<file path="config.mk">
export PLATFORM = asap7
export DESIGN_NAME = pot_scan_ctrl
export DESIGN_NICKNAME = d
export VERILOG_FILES = /design/src/rtl/pot_scan_ctrl.sv
export SDC_FILE = /design/constraint.sdc
export NUM_CORES = 1
export LEC_CHECK = 0
export ABC_AREA = 1
export BUFFER_PORTS_ARGS = -buffer_cell BUFx2_ASAP7_75t_R
export CORE_MARGIN = 1.2
export CORE_UTILIZATION = 60
export CORNER = TC
export DETAILED_ROUTE_END_ITERATION = 7
export GPL_ROUTABILITY_DRIVEN = 0
export PLACE_DENSITY_LB_ADDON = 0.15
export SYNTH_ARGS = -nofsm -noshare
export SYNTH_HDL_FRONTEND = slang
export SYNTH_SLANG_ARGS = --single-unit
</file>
<file path="constraint.sdc">
# times in ps, capacitances in fF
create_clock -name clk179 -period 660 [get_ports clk179]
set_input_delay 0 -clock clk179 [delete_from_list [all_inputs] [get_ports clk179]]
set_output_delay 0 -clock clk179 [all_outputs]
set_load 2 [all_outputs]
</file>
<file path="src/rtl/pot_scan_ctrl.sv">
// pot_scan_ctrl: paddle (potentiometer) scan controller.
// A POTGO strobe dumps the pot capacitors for two scan ticks, then counts
// scan ticks 0..228. Each paddle whose comparator fires latches the current
// count into its POTi register. Paddles that never fire latch 228 on the
// terminal tick. Ticks come every clock in fast mode, or every 114 clocks
// in slow mode.

module pot_scan_ctrl (
   input  logic       clk179,
   input  logic       rst_L,
   input  logic       skctl_fast,
   input  logic       POTGO_strobe,
   input  logic [3:0] pot_scan_in,
   output logic [7:0] POT0,
   output logic [7:0] POT1,
   output logic [7:0] POT2,
   output logic [7:0] POT3,
   output logic [7:0] ALLPOT,
   output logic       pot_rel,
   output logic       scan_busy
);

   localparam logic [6:0] PRESCALE_LAST = 7'd113;
   localparam logic [7:0] SCAN_LAST     = 8'd228;

   typedef enum logic [1:0] {
      IDLE = 2'd0,
      DUMP = 2'd1,
      SCAN = 2'd2
   } state_t;

   state_t     r_state;
   logic [1:0] r_sync1;
   logic [1:0] r_sync2Unused;
   logic [3:0] r_syncA;
   logic [3:0] r_syncB;
   logic [6:0] r_prescale;
   logic [7:0] r_scanCnt;
   logic       r_dumpCnt;
   logic [7:0] r_pot [4];
   logic [3:0] r_allPot;
   logic       r_potRel;

   state_t     w_nextState;
   logic [7:0] w_nextScanCnt;
   logic       w_nextDumpCnt;
   logic [7:0] w_nextPot [4];
   logic [3:0] w_nextAllPot;
   logic       w_nextPotRel;
   logic       w_tick;
   logic [3:0] w_syncIn;

   // The 2-bit r_sync1/r_sync2Unused pair is not used by the design.
   // Tie it off so every declared register has a defined value.
   always_ff @(posedge clk179) begin
      r_sync1       <= 2'b00;
      r_sync2Unused <= 2'b00;
   end

   // Two-flop synchronizer for the asynchronous comparator outputs.
   always_ff @(posedge clk179) begin
      if (!rst_L) begin
         r_syncA <= 4'b0000;
         r_syncB <= 4'b0000;
      end else begin
         r_syncA <= pot_scan_in;
         r_syncB <= r_syncA;
      end
   end

   assign w_syncIn = r_syncB;

   // Slow-mode prescaler. It runs in both modes so that a mid-scan mode
   // change picks up from wherever it is. It restarts on every strobe.
   always_ff @(posedge clk179) begin
      if (!rst_L) begin
         r_prescale <= 7'd0;
      end else if (POTGO_strobe) begin
         r_prescale <= 7'd0;
      end else if (r_prescale == PRESCALE_LAST) begin
         r_prescale <= 7'd0;
      end else begin
         r_prescale <= r_prescale + 7'd1;
      end
   end

   assign w_tick = skctl_fast | (r_prescale == PRESCALE_LAST);

   // State and datapath registers. Reset wins over a simultaneous strobe.
   always_ff @(posedge clk179) begin
      if (!rst_L) begin
         r_state   <= IDLE;
         r_scanCnt <= 8'd0;
         r_dumpCnt <= 1'b0;
         r_allPot  <= 4'b0000;
         r_potRel  <= 1'b1;
         for (int i = 0; i < 4; i++) begin
            r_pot[i] <= 8'd0;
         end
      end else begin
         r_state   <= w_nextState;
         r_scanCnt <= w_nextScanCnt;
         r_dumpCnt <= w_nextDumpCnt;
         r_allPot  <= w_nextAllPot;
         r_potRel  <= w_nextPotRel;
         for (int i = 0; i < 4; i++) begin
            r_pot[i] <= w_nextPot[i];
         end
      end
   end

   // Next-state and datapath logic. A strobe overrides everything,
   // including a terminal tick or a latch in the same cycle.
   always_comb begin
      w_nextState   = r_state;
      w_nextScanCnt = r_scanCnt;
      w_nextDumpCnt = r_dumpCnt;
      w_nextAllPot  = r_allPot;
      for (int i = 0; i < 4; i++) begin
         w_nextPot[i] = r_pot[i];
      end

      if (POTGO_strobe) begin
         w_nextState   = DUMP;
         w_nextScanCnt = 8'd0;
         w_nextDumpCnt = 1'b0;
         w_nextAllPot  = 4'hF;
         for (int i = 0; i < 4; i++) begin
            w_nextPot[i] = 8'd0;
         end
      end else begin
         case (r_state)
            DUMP: begin
               if (w_tick) begin
                  if (r_dumpCnt) begin
                     w_nextState   = SCAN;
                     w_nextScanCnt = 8'd0;
                     w_nextDumpCnt = 1'b0;
                  end else begin
                     w_nextDumpCnt = 1'b1;
                  end
               end
            end
            SCAN: begin
               if (w_tick) begin
                  if (r_scanCnt >= SCAN_LAST) begin
                     for (int i = 0; i < 4; i++) begin
                        if (r_allPot[i]) begin
                           w_nextPot[i] = SCAN_LAST;
                        end
                     end
                     w_nextAllPot = 4'b0000;
                     w_nextState  = IDLE;
                  end else begin
                     for (int i = 0; i < 4; i++) begin
                        if (r_allPot[i] && w_syncIn[i]) begin
                           w_nextPot[i]    = r_scanCnt;
                           w_nextAllPot[i] = 1'b0;
                        end
                     end
                     w_nextScanCnt = r_scanCnt + 8'd1;
                  end
               end
            end
            default: begin
               w_nextState = IDLE;
            end
         endcase
      end

      w_nextPotRel = (w_nextState != SCAN);
   end

   assign POT0      = r_pot[0];
   assign POT1      = r_pot[1];
   assign POT2      = r_pot[2];
   assign POT3      = r_pot[3];
   assign ALLPOT    = {4'b0000, r_allPot};
   assign pot_rel   = r_potRel;
   assign scan_busy = (r_state != IDLE);

endmodule

</file>
== Word-level counts from Yosys, hierarchy flattened ==
Memories as Yosys holds them, arrays and structs flattened.
Index checks and enable logic that the tools add are counted.
Storage, ports and cells
  bits in registers: 31
  bits in writable memories: 32
  bits of input ports: 8
  output and inout port bits: 42
  word-level logic and storage cells: 87
  memories kept: 1
Memory list
  r_pot: depth 4, width 8, rd ports 4, clocked after Yosys merged registers in 0, write ports 4, line 40  | logic [7:0] r_pot [4];
Operators by class
  add/subtract/negate cells: 2
  magnitude comparators: 1
  eq/ne operators: 8
  muxes and demuxes: 38
  bitwise operators: 6
  reduce and logical (&&, ||, !) cells: 20
Operator list (count)
  32-bit 2-to-1 mux: 4
  8-bit 2-to-1 mux: 16
  4-bit 2-to-1 mux: 4
  8-bit case mux with 2 select lines: 1
  3-bit AND reduction: 4
  3-bit nonzero test: 4
  2-bit 2-to-1 mux: 5
  2-bit != test (second input constant): 5
  8-bit by 1-bit adder with 8-bit output (second input constant): 1
  8-bit greater-or-equal comparator (second input constant): 1
  2-bit nonzero test: 4
  7-bit by 1-bit adder with 7-bit output (second input constant): 1
  7-bit equality test (second input constant): 1
  1-bit 2-to-1 mux: 7
  1-bit OR: 5
  5-bit AND reduction: 1
  1-bit logical AND: 4
  2-bit case mux with 2 select lines: 1
  3-bit OR reduction: 1
  2-bit by 1-bit equality test with 1-bit output (second input constant): 1
  2-bit equality test (second input constant): 1
  2-bit AND reduction: 1
  2-bit OR reduction: 1
  1-bit NOT: 1

== Depth between registers and ports, before layout ==
Gate-level depths: netlist of run 1.
  depth in word-level cells: 7
  mapped depth: 9

== Worst setup path after synthesis of run 1 ==
No wires, ideal clock.
  path type: register to register
  start point: reg r_scanCnt[5]
  end point: mem r_pot[1][5]
  data arrival time: 257.6 ps
  data required time: 639.5 ps
  path slack: 381.9 ps
  cell stages (with the launch flop): 10
  clock period less this slack: 278.1 ps
  path through: DFFHQNx1 > INVx4 > AND3x4 > NAND2x2 > BUFx12f > AOI21x1 > NAND2x2 > BUFx12f > AND2x4 > NOR2x2
RTL lines
  from (decl): line 38  | logic [7:0] r_scanCnt;
  from (signal assigned): line 102  | r_scanCnt <= w_nextScanCnt;
  to (decl): line 40

==> results by group, run 1 <==
Power
  – Sw Share: approximately a quarter
  – Int Power: 150 µW
  – Comb pwr share: about 7.3%
  – Leakage power: around 0.046 µW
  – P_sw: between 40 and 50 µW
  – VDD IR max: around 1.2 mV
  – Clk pwr share: 34.2%
  – Design Power: ~200 µW
  – Pwr/cell area: ~3700 mW/mm²
  – Sequential power share: roughly three fifths

Yosys
  – Commonest cells post-synth: DFFHQNx1, INVx1, NAND2x1
  – Netlist Area Pre-Place: between 40 and 50 µm²
  – Sequential share of the synthesized area: 39.5%
  – Synth Area per Inst: between 0.1 and 0.15 µm²
  – Synthesis-stage register bit count: between 60 and 70
  – Most frequent cell after synthesis: DFFHQNx1
  – Yosys top cell by area: DFFHQNx1
  – Top post-synthesis cells by area: DFFHQNx1, AOI21x1, NAND2x1
  – Post-synth ARST share: 0%
  – Top_reg_cell synth: DFFHQNx1
  – Syn Inst Count: 359
  – Netlist cell types: 27
  – Synth top area share: between 30% and 40%
  – Synthesis warning total: 1

Clocking
  – CTS tree: built
  – CTS resizes: 0
  – Clock Latency Late Sink: slightly above 60 ps
  – Max Buffers Root-to-Sink: 2
  – Postcts setup bufs: 0
  – Root buffer cell: BUFx2
  – Clock sinks: 63
  – Htree depth: 3
  – Hold buffer count at cts: 18
  – Clk slew on worst S/H paths: around 30 ps
  – CTS buffer count: 9

Drt
  – First-pass detailed-route iteration total: 3
  – DRT iter0 DRCs: 74
  – Routed wl M3: 342 µm
  – Vias: roughly 2.8k
  – Post-route ant nets: 0
  – Routed wl M4: ~60 µm
  – WL/cell: approximately 1.5 µm
  – Max Used Layer: M5
  – Vias/cell: between 5 and 6
  – Routed WL: just over 700 µm
  – Drc violations: 0
  – Wire length on M2: around 280 µm

Timing
  – Hold_ws: between 6 and 7 ps
  – Final period util: approximately half
  – RSZ-0062 raised after global routing: no
  – Worst-Margin Slew: 210 ps
  – Clock skew: between 5 and 6 ps
  – Setup violators final: 0
  – Fin. max-slew vios: 0
  – Setup tns final: 0 ps
  – Max Clock Freq: 3.06 GHz
  – Period minus WS final: 327 ps
  – Slew margin rel.: between 30% and 40%
  – Hold Violations, Final: 0

Setup path
  – Crit Path Class: reg2reg
  – Reg-to-reg slack, setup: 333 ps
  – Cells on worst reg2reg path: 7
  – Max FO, Critical Path: 19
  – Crit path launch type: flip-flop
  – Reg2reg start: r_prescale[0]
  – Worst Setup End Kind: flip-flop
  – Reg2reg end: r_pot[1][7]
  – Worst EP arrival: 375 ps
  – CP required: 708 ps

GRT
  – Global-route wire length before repair: 1200 µm
  – Total GRT Usage: 7.50%
  – Grt ovf: 0
  – Vias in the first global route: ~2.7k
  – Largest net degree at the start of global routing: 27

Placed design
  – Hpwl dp: a little over 500 µm
  – Placed Instances: about 460
  – IO buf count: 45

Floorplan
  – Die W: roughly 11 µm
  – # rows: 32
  – Initial Util: between 60% and 70%
  – Top Ports: 50
  – Die Ht: 11.2 µm
  – Die ar.: 126 µm²
  – Core area: approximately 76 µm²

Flow run
  – Number of max-cap violations: 0

Min path
  – Hold endpoint: r_syncA[0]
  – Hold path startpoint: pot_scan_in[0]
  – Hold Crit Class: in2reg
  – Hold Path Stages: 5

Layout
  – Share of layout cells above drive strength 1: 33.7%
  – Layout Nets: 430
  – Final Core Density: a little over two thirds
  – Diode count: 0
  – Post-Layout Cell Count: a little under 500
  – Area Growth Syn to Fin: 13.2%

Run status
  – Status: finished, final reports clean
-- cell type report --
class,instances,area (µm²)
sequential,63,18.4
tap,64,1.87
fill,435,22.9
timing repair buffer,64,4.67
tie,4,0.175
clock buffer,13,1.25
inverter,60,2.81
multi-input combinational,220,23.5
-- worst max path at each step --
stage,from,end,slack (ps),cells after the start
global route,r_prescale[0],r_pot[2][6],319,7
finish,r_prescale[0],r_pot[1][7],333,7
global placement,rst_L,r_state[1],335,6
detailed placement,rst_L,r_state[1],327,6
floorplan,r_scanCnt[5],r_pot[1][5],382,9
CTS,r_prescale[0],r_pot[1][3],335,7
-- metal layers --
| metal | vias to the layer above | GRT usage [%] |
|---|---|---|
| M7 | - | 0 |
| M6 | 0 | 0 |
| M5 | 0 | 2.96 |
| M4 | 28 | 3.40 |
| M3 | 103 | 14.4 |
| M2 | 1476 | 16.0 |
| M1 | 1219 | - |
-- worst max-delay path, stage by stage, from the launching register on --
cell	delay [ps]
DFFHQNx1	72
NOR2x1	18
NAND2x1	14
OAI21x1	29
AND2x2	76
NAND2x2	47
AND2x2	38
NOR2x2	10
-- state kept, by name (all words and copies together), names as in the netlist --
signal      count
r_syncA         4
r_dumpCnt       1
r_syncB         4
r_scanCnt       8
r_prescale      7
pot_rel         1
r_pot          32
r_state         2
r_allPot        4
-- cells by family (layout without fill, tap and decap cells) --
logic type / after synthesis / count (layout) / share of synthesized area [%]
buffers and inverters: 75 / 137 / 9.87
xor gates and xnor gates: 2 / 2 / 0.689
and+or+nand+nor: 148 / 148 / 32.9
other: 1 / 4 / 0.0940
AOI/OAI and AO/OA: 70 / 70 / 17.0
DFF: 63 / 63 / 39.5
-- placed cells by master (no fill, tap or decap) --
cell,Yosys,routed
BUFx2,8,74
DFFHQNx1,63,63
INVx1,55,55
NAND2x1,36,36
NOR2x1,32,32
AND2x2,31,31
AOI21x1,30,30
OAI21x1,27,27
NAND3x1,14,14
NOR2x2,14,14
AO21x1,9,9
AND3x1,8,8
NAND2x2,5,5
TIELOx1,1,4
INVx4,3,3
OA21x2,3,3
OR2x2,3,3
INVx3,2,2
OR3x1,2,2
AND2x4,2,2
BUFx10,0,2
AND3x4,1,1
XOR2x2,1,1
XNOR2x2,1,1
AOI211x1,1,1
BUFx4f,0,1
-- metrics by stage --
step,worst slack [ps],area (µm²)
6_report,333,52.7
5_1_grt,319,52.7
4_1_cts,335,52.6
3_5_place_dp,327,50.1
3_3_place_gp,335,50.1
2_1_floorplan,382,46.7
-- power by group through the flow --
stage	Clock, µW	Sequential, µW	Combinational, µW
floorplan	0	119	10.5
global placement	0	120	12.3
detailed placement	0	120	12.4
CTS	67.6	115	14.2
global route	71.6	115	15.2
finish	67.2	115	14.4
Power figures use the tool's default switching activity.
==> inputs of run 2 (changes only) <==
- CORE_UTILIZATION: 60 -> 52
- clock period: 660 -> 270 ps (I/O delays scaled with it)
==> run 2 against run 1 <==
Via count is 5.0% higher. Maximum frequency is 25% higher. Total power is 140% higher. Cell count is 7.4% higher. Clock skew is 0.56 ps lower. Sequential cell count stayed put. Global-route usage is 0.45 points lower. Worst hold slack better by 0.11 ps.
==> results by group, run 2 (synthesis results as in run 1) <==
Clocking
  – Clock sinks: 63
  – CTS buffer count: 9
  – Root buffer cell: BUFx2
  – Clk slew on worst S/H paths: 30 ps
  – Htree depth: 3
  – Max Buffers Root-to-Sink: 2
  – CTS tree: built
  – Clock Latency Late Sink: ~60 ps

Timing
  – Period minus WS final: roughly 260 ps
  – Setup violators final: 0
  – Clock skew: slightly below 5 ps
  – Slew margin rel.: about 62%
  – Hold_ws: about 6.6 ps
  – Fin. max-slew vios: 0
  – Hold Violations, Final: 0
  – Worst-Margin Slew: between 100 and 150 ps
  – RSZ-0062 raised after global routing: yes
  – Final period util: between 90% and 100%
  – Setup WS post-layout: about 9.2 ps
  – Max Clock Freq: approximately 3.8 GHz

Setup path
  – Max FO, Critical Path: 10
  – Crit path launch type: flip-flop
  – Reg2reg end: r_pot[1][0]
  – Worst EP arrival: 310 ps
  – Reg-to-reg slack, setup: between 9 and 10 ps
  – Worst Setup End Kind: flip-flop
  – Cells on worst reg2reg path: 8
  – Crit Path Class: reg2reg
  – Reg2reg start: r_scanCnt[6]
  – CP required: ~320 ps

Min path
  – Hold path startpoint: pot_scan_in[2]
  – Hold endpoint: r_syncA[2]
  – Hold Path Stages: 5
  – Hold Crit Class: in2reg

Drt
  – Post-route ant nets: 0
  – Vias: 2966
  – First-pass detailed-route iteration total: 2
  – DRT iter0 DRCs: between 50 and 60
  – WL/cell: approximately 1.5 µm
  – Routed WL: 771 µm
  – Vias/cell: roughly 5.7
  – Drc violations: 0

GRT
  – Total GRT Usage: between 7 and 8%
  – M4 usage: 2.72%
  – Grt ovf: 0
  – Global routing usage on M3: a little over an eighth
  – Global-route wire length before repair: 1260 µm
  – GR peak layer: M2
  – Largest net degree at the start of global routing: 24
  – Vias in the first global route: roughly 2.9k
  – GR Layer Usage M2: 15.3%

Layout
  – Final Core Density: 64.7%
  – Commonest non-fill, non-tap cells in the layout: BUFx2, DFFHQNx1, INVx1, NAND2x1, NOR2x1
  – Diode count: 0
  – Largest register FFs: 32
  – Layout Nets: 461
  – Fillers: between 400 and 500
  – Share of layout cells above drive strength 1: roughly two fifths
  – Biggest regs: r_pot: 32 flops, r_scanCnt: 8 flops, r_prescale: 7 flops
  – Largest Register: r_pot
  – Area Growth Syn to Fin: 19.9%
  – Most common cell after layout, fill and taps aside: BUFx2
  – Post-Layout Cell Count: ~520

Floorplan
  – Die W: between 10 and 15 µm
  – Initial Util: a little over half
  – # rows: 34
  – Top Ports: 50
  – Die ar.: about 140 µm²
  – Die Ht: around 12 µm
  – Core area: roughly 86 µm²

Placed design
  – Dpl ws: between 2 and 3 ps
  – IO buf count: between 40 and 50
  – Placed Instances: 482
  – Hpwl dp: about 560 µm

Flow run
  – Number of max-cap violations: 0

Power
  – Pwr/cell area: around 8600 mW/mm²
  – Design Power: 481 µW
  – Leakage power: 0.0527 µW
  – VDD IR max: 2.72 mV

Run status
  – Status: finished, final reports clean
-- run 2: cell count changes in the layout (fill, tap and decap cells not counted), sizes merged --
cell and delta:
BUF +32
-- run 2: power breakdown --
group / switching [µW] / internal, µW
registers: 3.19 / 277
clock network: 93.3 / 69.3
logic: 21.8 / 16.3
total: 118 / 363
-- run 2: worst max-delay path by stage --
stage            startpoint     endpoint  slack (ps)  cells past startpoint
6_report       r_scanCnt[6]  r_pot[1][0]           9                      8
3_3_place_gp   r_scanCnt[6]  r_pot[1][5]           5                      7
5_1_grt        r_scanCnt[6]  r_pot[1][7]          -1                      8
4_1_cts        r_scanCnt[6]  r_pot[1][3]           2                      7
2_1_floorplan  r_scanCnt[6]  r_pot[1][7]          -6                      9
3_5_place_dp   r_scanCnt[6]  r_pot[1][3]           3                      7
-- run 2: critical path: stages, from the launching register on --
cell and delay [ps]:
DFFHQNx1 69, INVx4 13, AND3x4 33, NAND2x2 23, AOI21x1 30, NAND2x2 17, BUFx3 26, AND2x2 24
NOR2x2 10
-- run 2: final cells by class --
class	instances	area (µm²)	area share, %
tap	68	1.98	3.55
inverter	60	2.81	5.04
tie	4	0.175	0.313
clock buffer	14	1.24	2.22
multi-input combinational	220	23.7	42.5
timing repair buffer	95	7.54	13.5
sequential	63	18.4	32.9
-- run 2: layer usage --
| metal | wire length, µm | vias up | share of wire (%) |
|---|---|---|---|
| M1 | - | 1282 | - |
| M2 | 318 | 1576 | 41 |
| M3 | 373 | 77 | 48 |
| M4 | 50 | 31 | 6.5 |
| M5 | 29 | 0 | 3.8 |
| M6 | 0 | 0 | 0 |
| M7 | 0 | - | 0 |
-- run 2: timing repair --
action,4_1_cts,5_1_grt
hold endpoints to repair,18,3
resized for setup,0,1
setup endpoints to repair,0,36
setup buffers,0,8
hold buffers,17,3
-- run 2: through the flow --
| step | instance area (µm²) | TNS (ps) |
|---|---|---|
| after global routing | 55.8 | -3.31 |
| after global placement | 52.3 | 0 |
| final | 55.8 | 0 |
| after detailed placement | 52.3 | 0 |
| after floorplan | 46.8 | -53.9 |
| after CTS | 54.7 | 0 |
==> inputs of run 3 (changes only) <==
- PLACE_DENSITY: unset -> 0.78
- PLACE_DENSITY_LB_ADDON: 0.15 -> unset
==> run 3 against run 2 <==
Register-to-register slack got worse by 2 ps. Setup slack worse by 2.4 ps. Non-clock buffer count decreased by 1. Design area increased by 1.2%. Sequential share of layout area down 0.38 points. Largest cell class unchanged. Global-route usage up 0.41 points.
==> results by group, run 3 (synthesis results as in run 1) <==
Run status
  – Status: finished, final reports clean

Placed design
  – Placed inst area: approximately 52 µm²
  – IO buf count: 45
  – Placed Instances: 483
  – Dpl ws: -1.79 ps
  – Hpwl dp: 577 µm

Setup path
  – Reg2reg end: r_pot[1][5]
  – Cells on worst reg2reg path: 7
  – CP required: 319 ps
  – Cell mode on critical path: NAND2x2
  – Crit Path Class: reg2reg
  – Critical path cell sequence: INVx4 > AND3x4 > NAND2x2 > AOI21x1 > NAND2x2 > OAI21x1 > NOR2x2
  – Reg-to-reg slack, setup: slightly below 7 ps
  – Max FO, Critical Path: 9
  – Largest stage delay on the critical path: approximately 70 ps
  – Reg2reg start: r_scanCnt[6]
  – Worst Setup End Kind: flip-flop
  – Crit path launch type: flip-flop
  – Critical Path Source: r_scanCnt[6]
  – Worst EP arrival: approximately 310 ps
  – CP endpoint: r_pot[1][5]
  – CP max stage cell: DFFHQNx1

Drt
  – WL/cell: approximately 1.5 µm
  – Drc violations: 0
  – Routed WL: about 800 µm
  – DRT iter0 DRCs: 67
  – First-pass detailed-route iteration total: 3
  – Vias: between 2k and 3k
  – Post-route ant nets: 0
  – Vias/cell: about 5.7

Timing
  – Fin. max-slew vios: 0
  – Hold_ws: between 4 and 5 ps
  – Clock skew: just under 6 ps
  – Final period util: 97.5%
  – Setup tns final: 0 ps
  – Slew margin rel.: around 66%
  – Worst-Margin Slew: approximately 110 ps
  – Setup WS post-layout: around 6.7 ps
  – Setup violators final: 0
  – Max Clock Freq: about 3.8 GHz
  – Period minus WS final: about 260 ps
  – Hold Violations, Final: 0

Min path
  – Hold Crit Class: in2reg

GRT
  – Total GRT Usage: under 10%
  – Largest net degree at the start of global routing: 22
  – Vias in the first global route: about 3.0k
  – Grt ovf: 0
  – Global-route wire length before repair: 1350 µm

Layout
  – Commonest non-fill, non-tap cells in the layout: BUFx2, DFFHQNx1, INVx1, NAND2x1, NOR2x1
  – Area Growth Syn to Fin: 21.4%
  – Final instance area: between 50 and 60 µm²
  – Diode count: 0
  – Share of layout cells above drive strength 1: 38.5%
  – Largest register FFs: 32
  – Layout Nets: 461
  – Largest Register: r_pot
  – Post-Layout Cell Count: approximately 530
  – Biggest regs: r_pot: 32 flops, r_scanCnt: 8 flops, r_prescale: 7 flops
  – Most common cell after layout, fill and taps aside: BUFx2

Clocking
  – Clk slew on worst S/H paths: 33 ps
  – Max Buffers Root-to-Sink: 2
  – CTS buffer count: 9
  – CTS tree: built
  – Htree depth: 3
  – Clock sinks: between 60 and 70
  – Root buffer cell: BUFx2
  – Clock Latency Late Sink: around 62 ps

Floorplan
  – Die W: 11.9 µm
  – Initial Util: approximately 54%
  – Die ar.: around 140 µm²
  – Die Ht: between 10 and 15 µm
  – # rows: 34
  – Top Ports: 50
  – Core area: about 86 µm²

Flow run
  – Number of max-cap violations: 0

Power
  – VDD IR max: around 3.5 mV
  – Leakage power: about 0.054 µW
  – Pwr/cell area: about 9600 mW/mm²
-- run 3: cell types whose count changed in the layout (fill, tap and decap cells not counted) --
cell and delta:
BUFx2 -1, BUFx4f -1, BUFx10 +2, NAND2x2 +1
BUFx24 +1, BUFx6f -1
-- run 3: where the power goes --
part / internal (µW) / total [µW] / switching, µW / leakage [µW]
clock: 126 / 224 / 97.5 / 0.00246
sequential: 277 / 280 / 3.11 / 0.0139
combinational: 16.1 / 38.5 / 22.4 / 0.0372
total: 419 / 542 / 123 / 0.0535
-- run 3: how the worst min path moves through the flow --
stage | start | endpoint | slack, ps | depth (start not counted)
after detailed placement | pot_scan_in[3] | r_syncA[3] | 23 | 2
after floorplan | pot_scan_in[0] | r_syncA[0] | 6 | 1
after global routing | rst_L | r_allPot[0] | 1 | 5
final | POTGO_strobe | r_prescale[0] | 5 | 5
after CTS | pot_scan_in[3] | r_syncA[3] | 1 | 5
after global placement | pot_scan_in[3] | r_syncA[3] | 23 | 2
-- run 3: routing by layer --
| metal | GRT usage, % | wire length [µm] |
|---|---|---|
| M2 | 16.1 | 322 |
| M3 | 15.0 | 392 |
| M4 | 2.34 | 61 |
| M5 | 2.93 | 25 |
| M6 | 0 | 0 |
| M7 | 0 | 0 |
-- run 3: cell type report --
class | count | area (µm²)
clock buffers | 15 | 1.90
fillers | 452 | 29.8
inverters | 60 | 2.81
multi-input cells | 221 | 23.9
flip-flops and latches | 63 | 18.4
well taps | 68 | 1.98
tie cells | 4 | 0.175
repair buffers | 94 | 7.39
-- run 3: worst max-delay path, delay by kind of cell (launching register included) --
kind	cells	cell delay (ps)
buf+inv	1	12
flops	1	70
simple gates	4	112
compound gates	2	53
-- run 3: per-stage QoR --
| stage | utilization (%) | total power (µW) |
|---|---|---|
| final | 65.5 | 542 |
| after global routing | 65.5 | 555 |
| after CTS | 65.0 | 543 |
| after detailed placement | 60.7 | 325 |
| after global placement | 60.7 | 325 |
| after floorplan | - | 318 |
-- run 3: timing repair --
action	CTS	global route
endpoints found under the setup margin	7	31
pin swaps	3	4
gates cloned	1	0
resized for setup	1	1
setup buffers	3	3
hold endpoints to repair	16	1
hold buffers	19	1
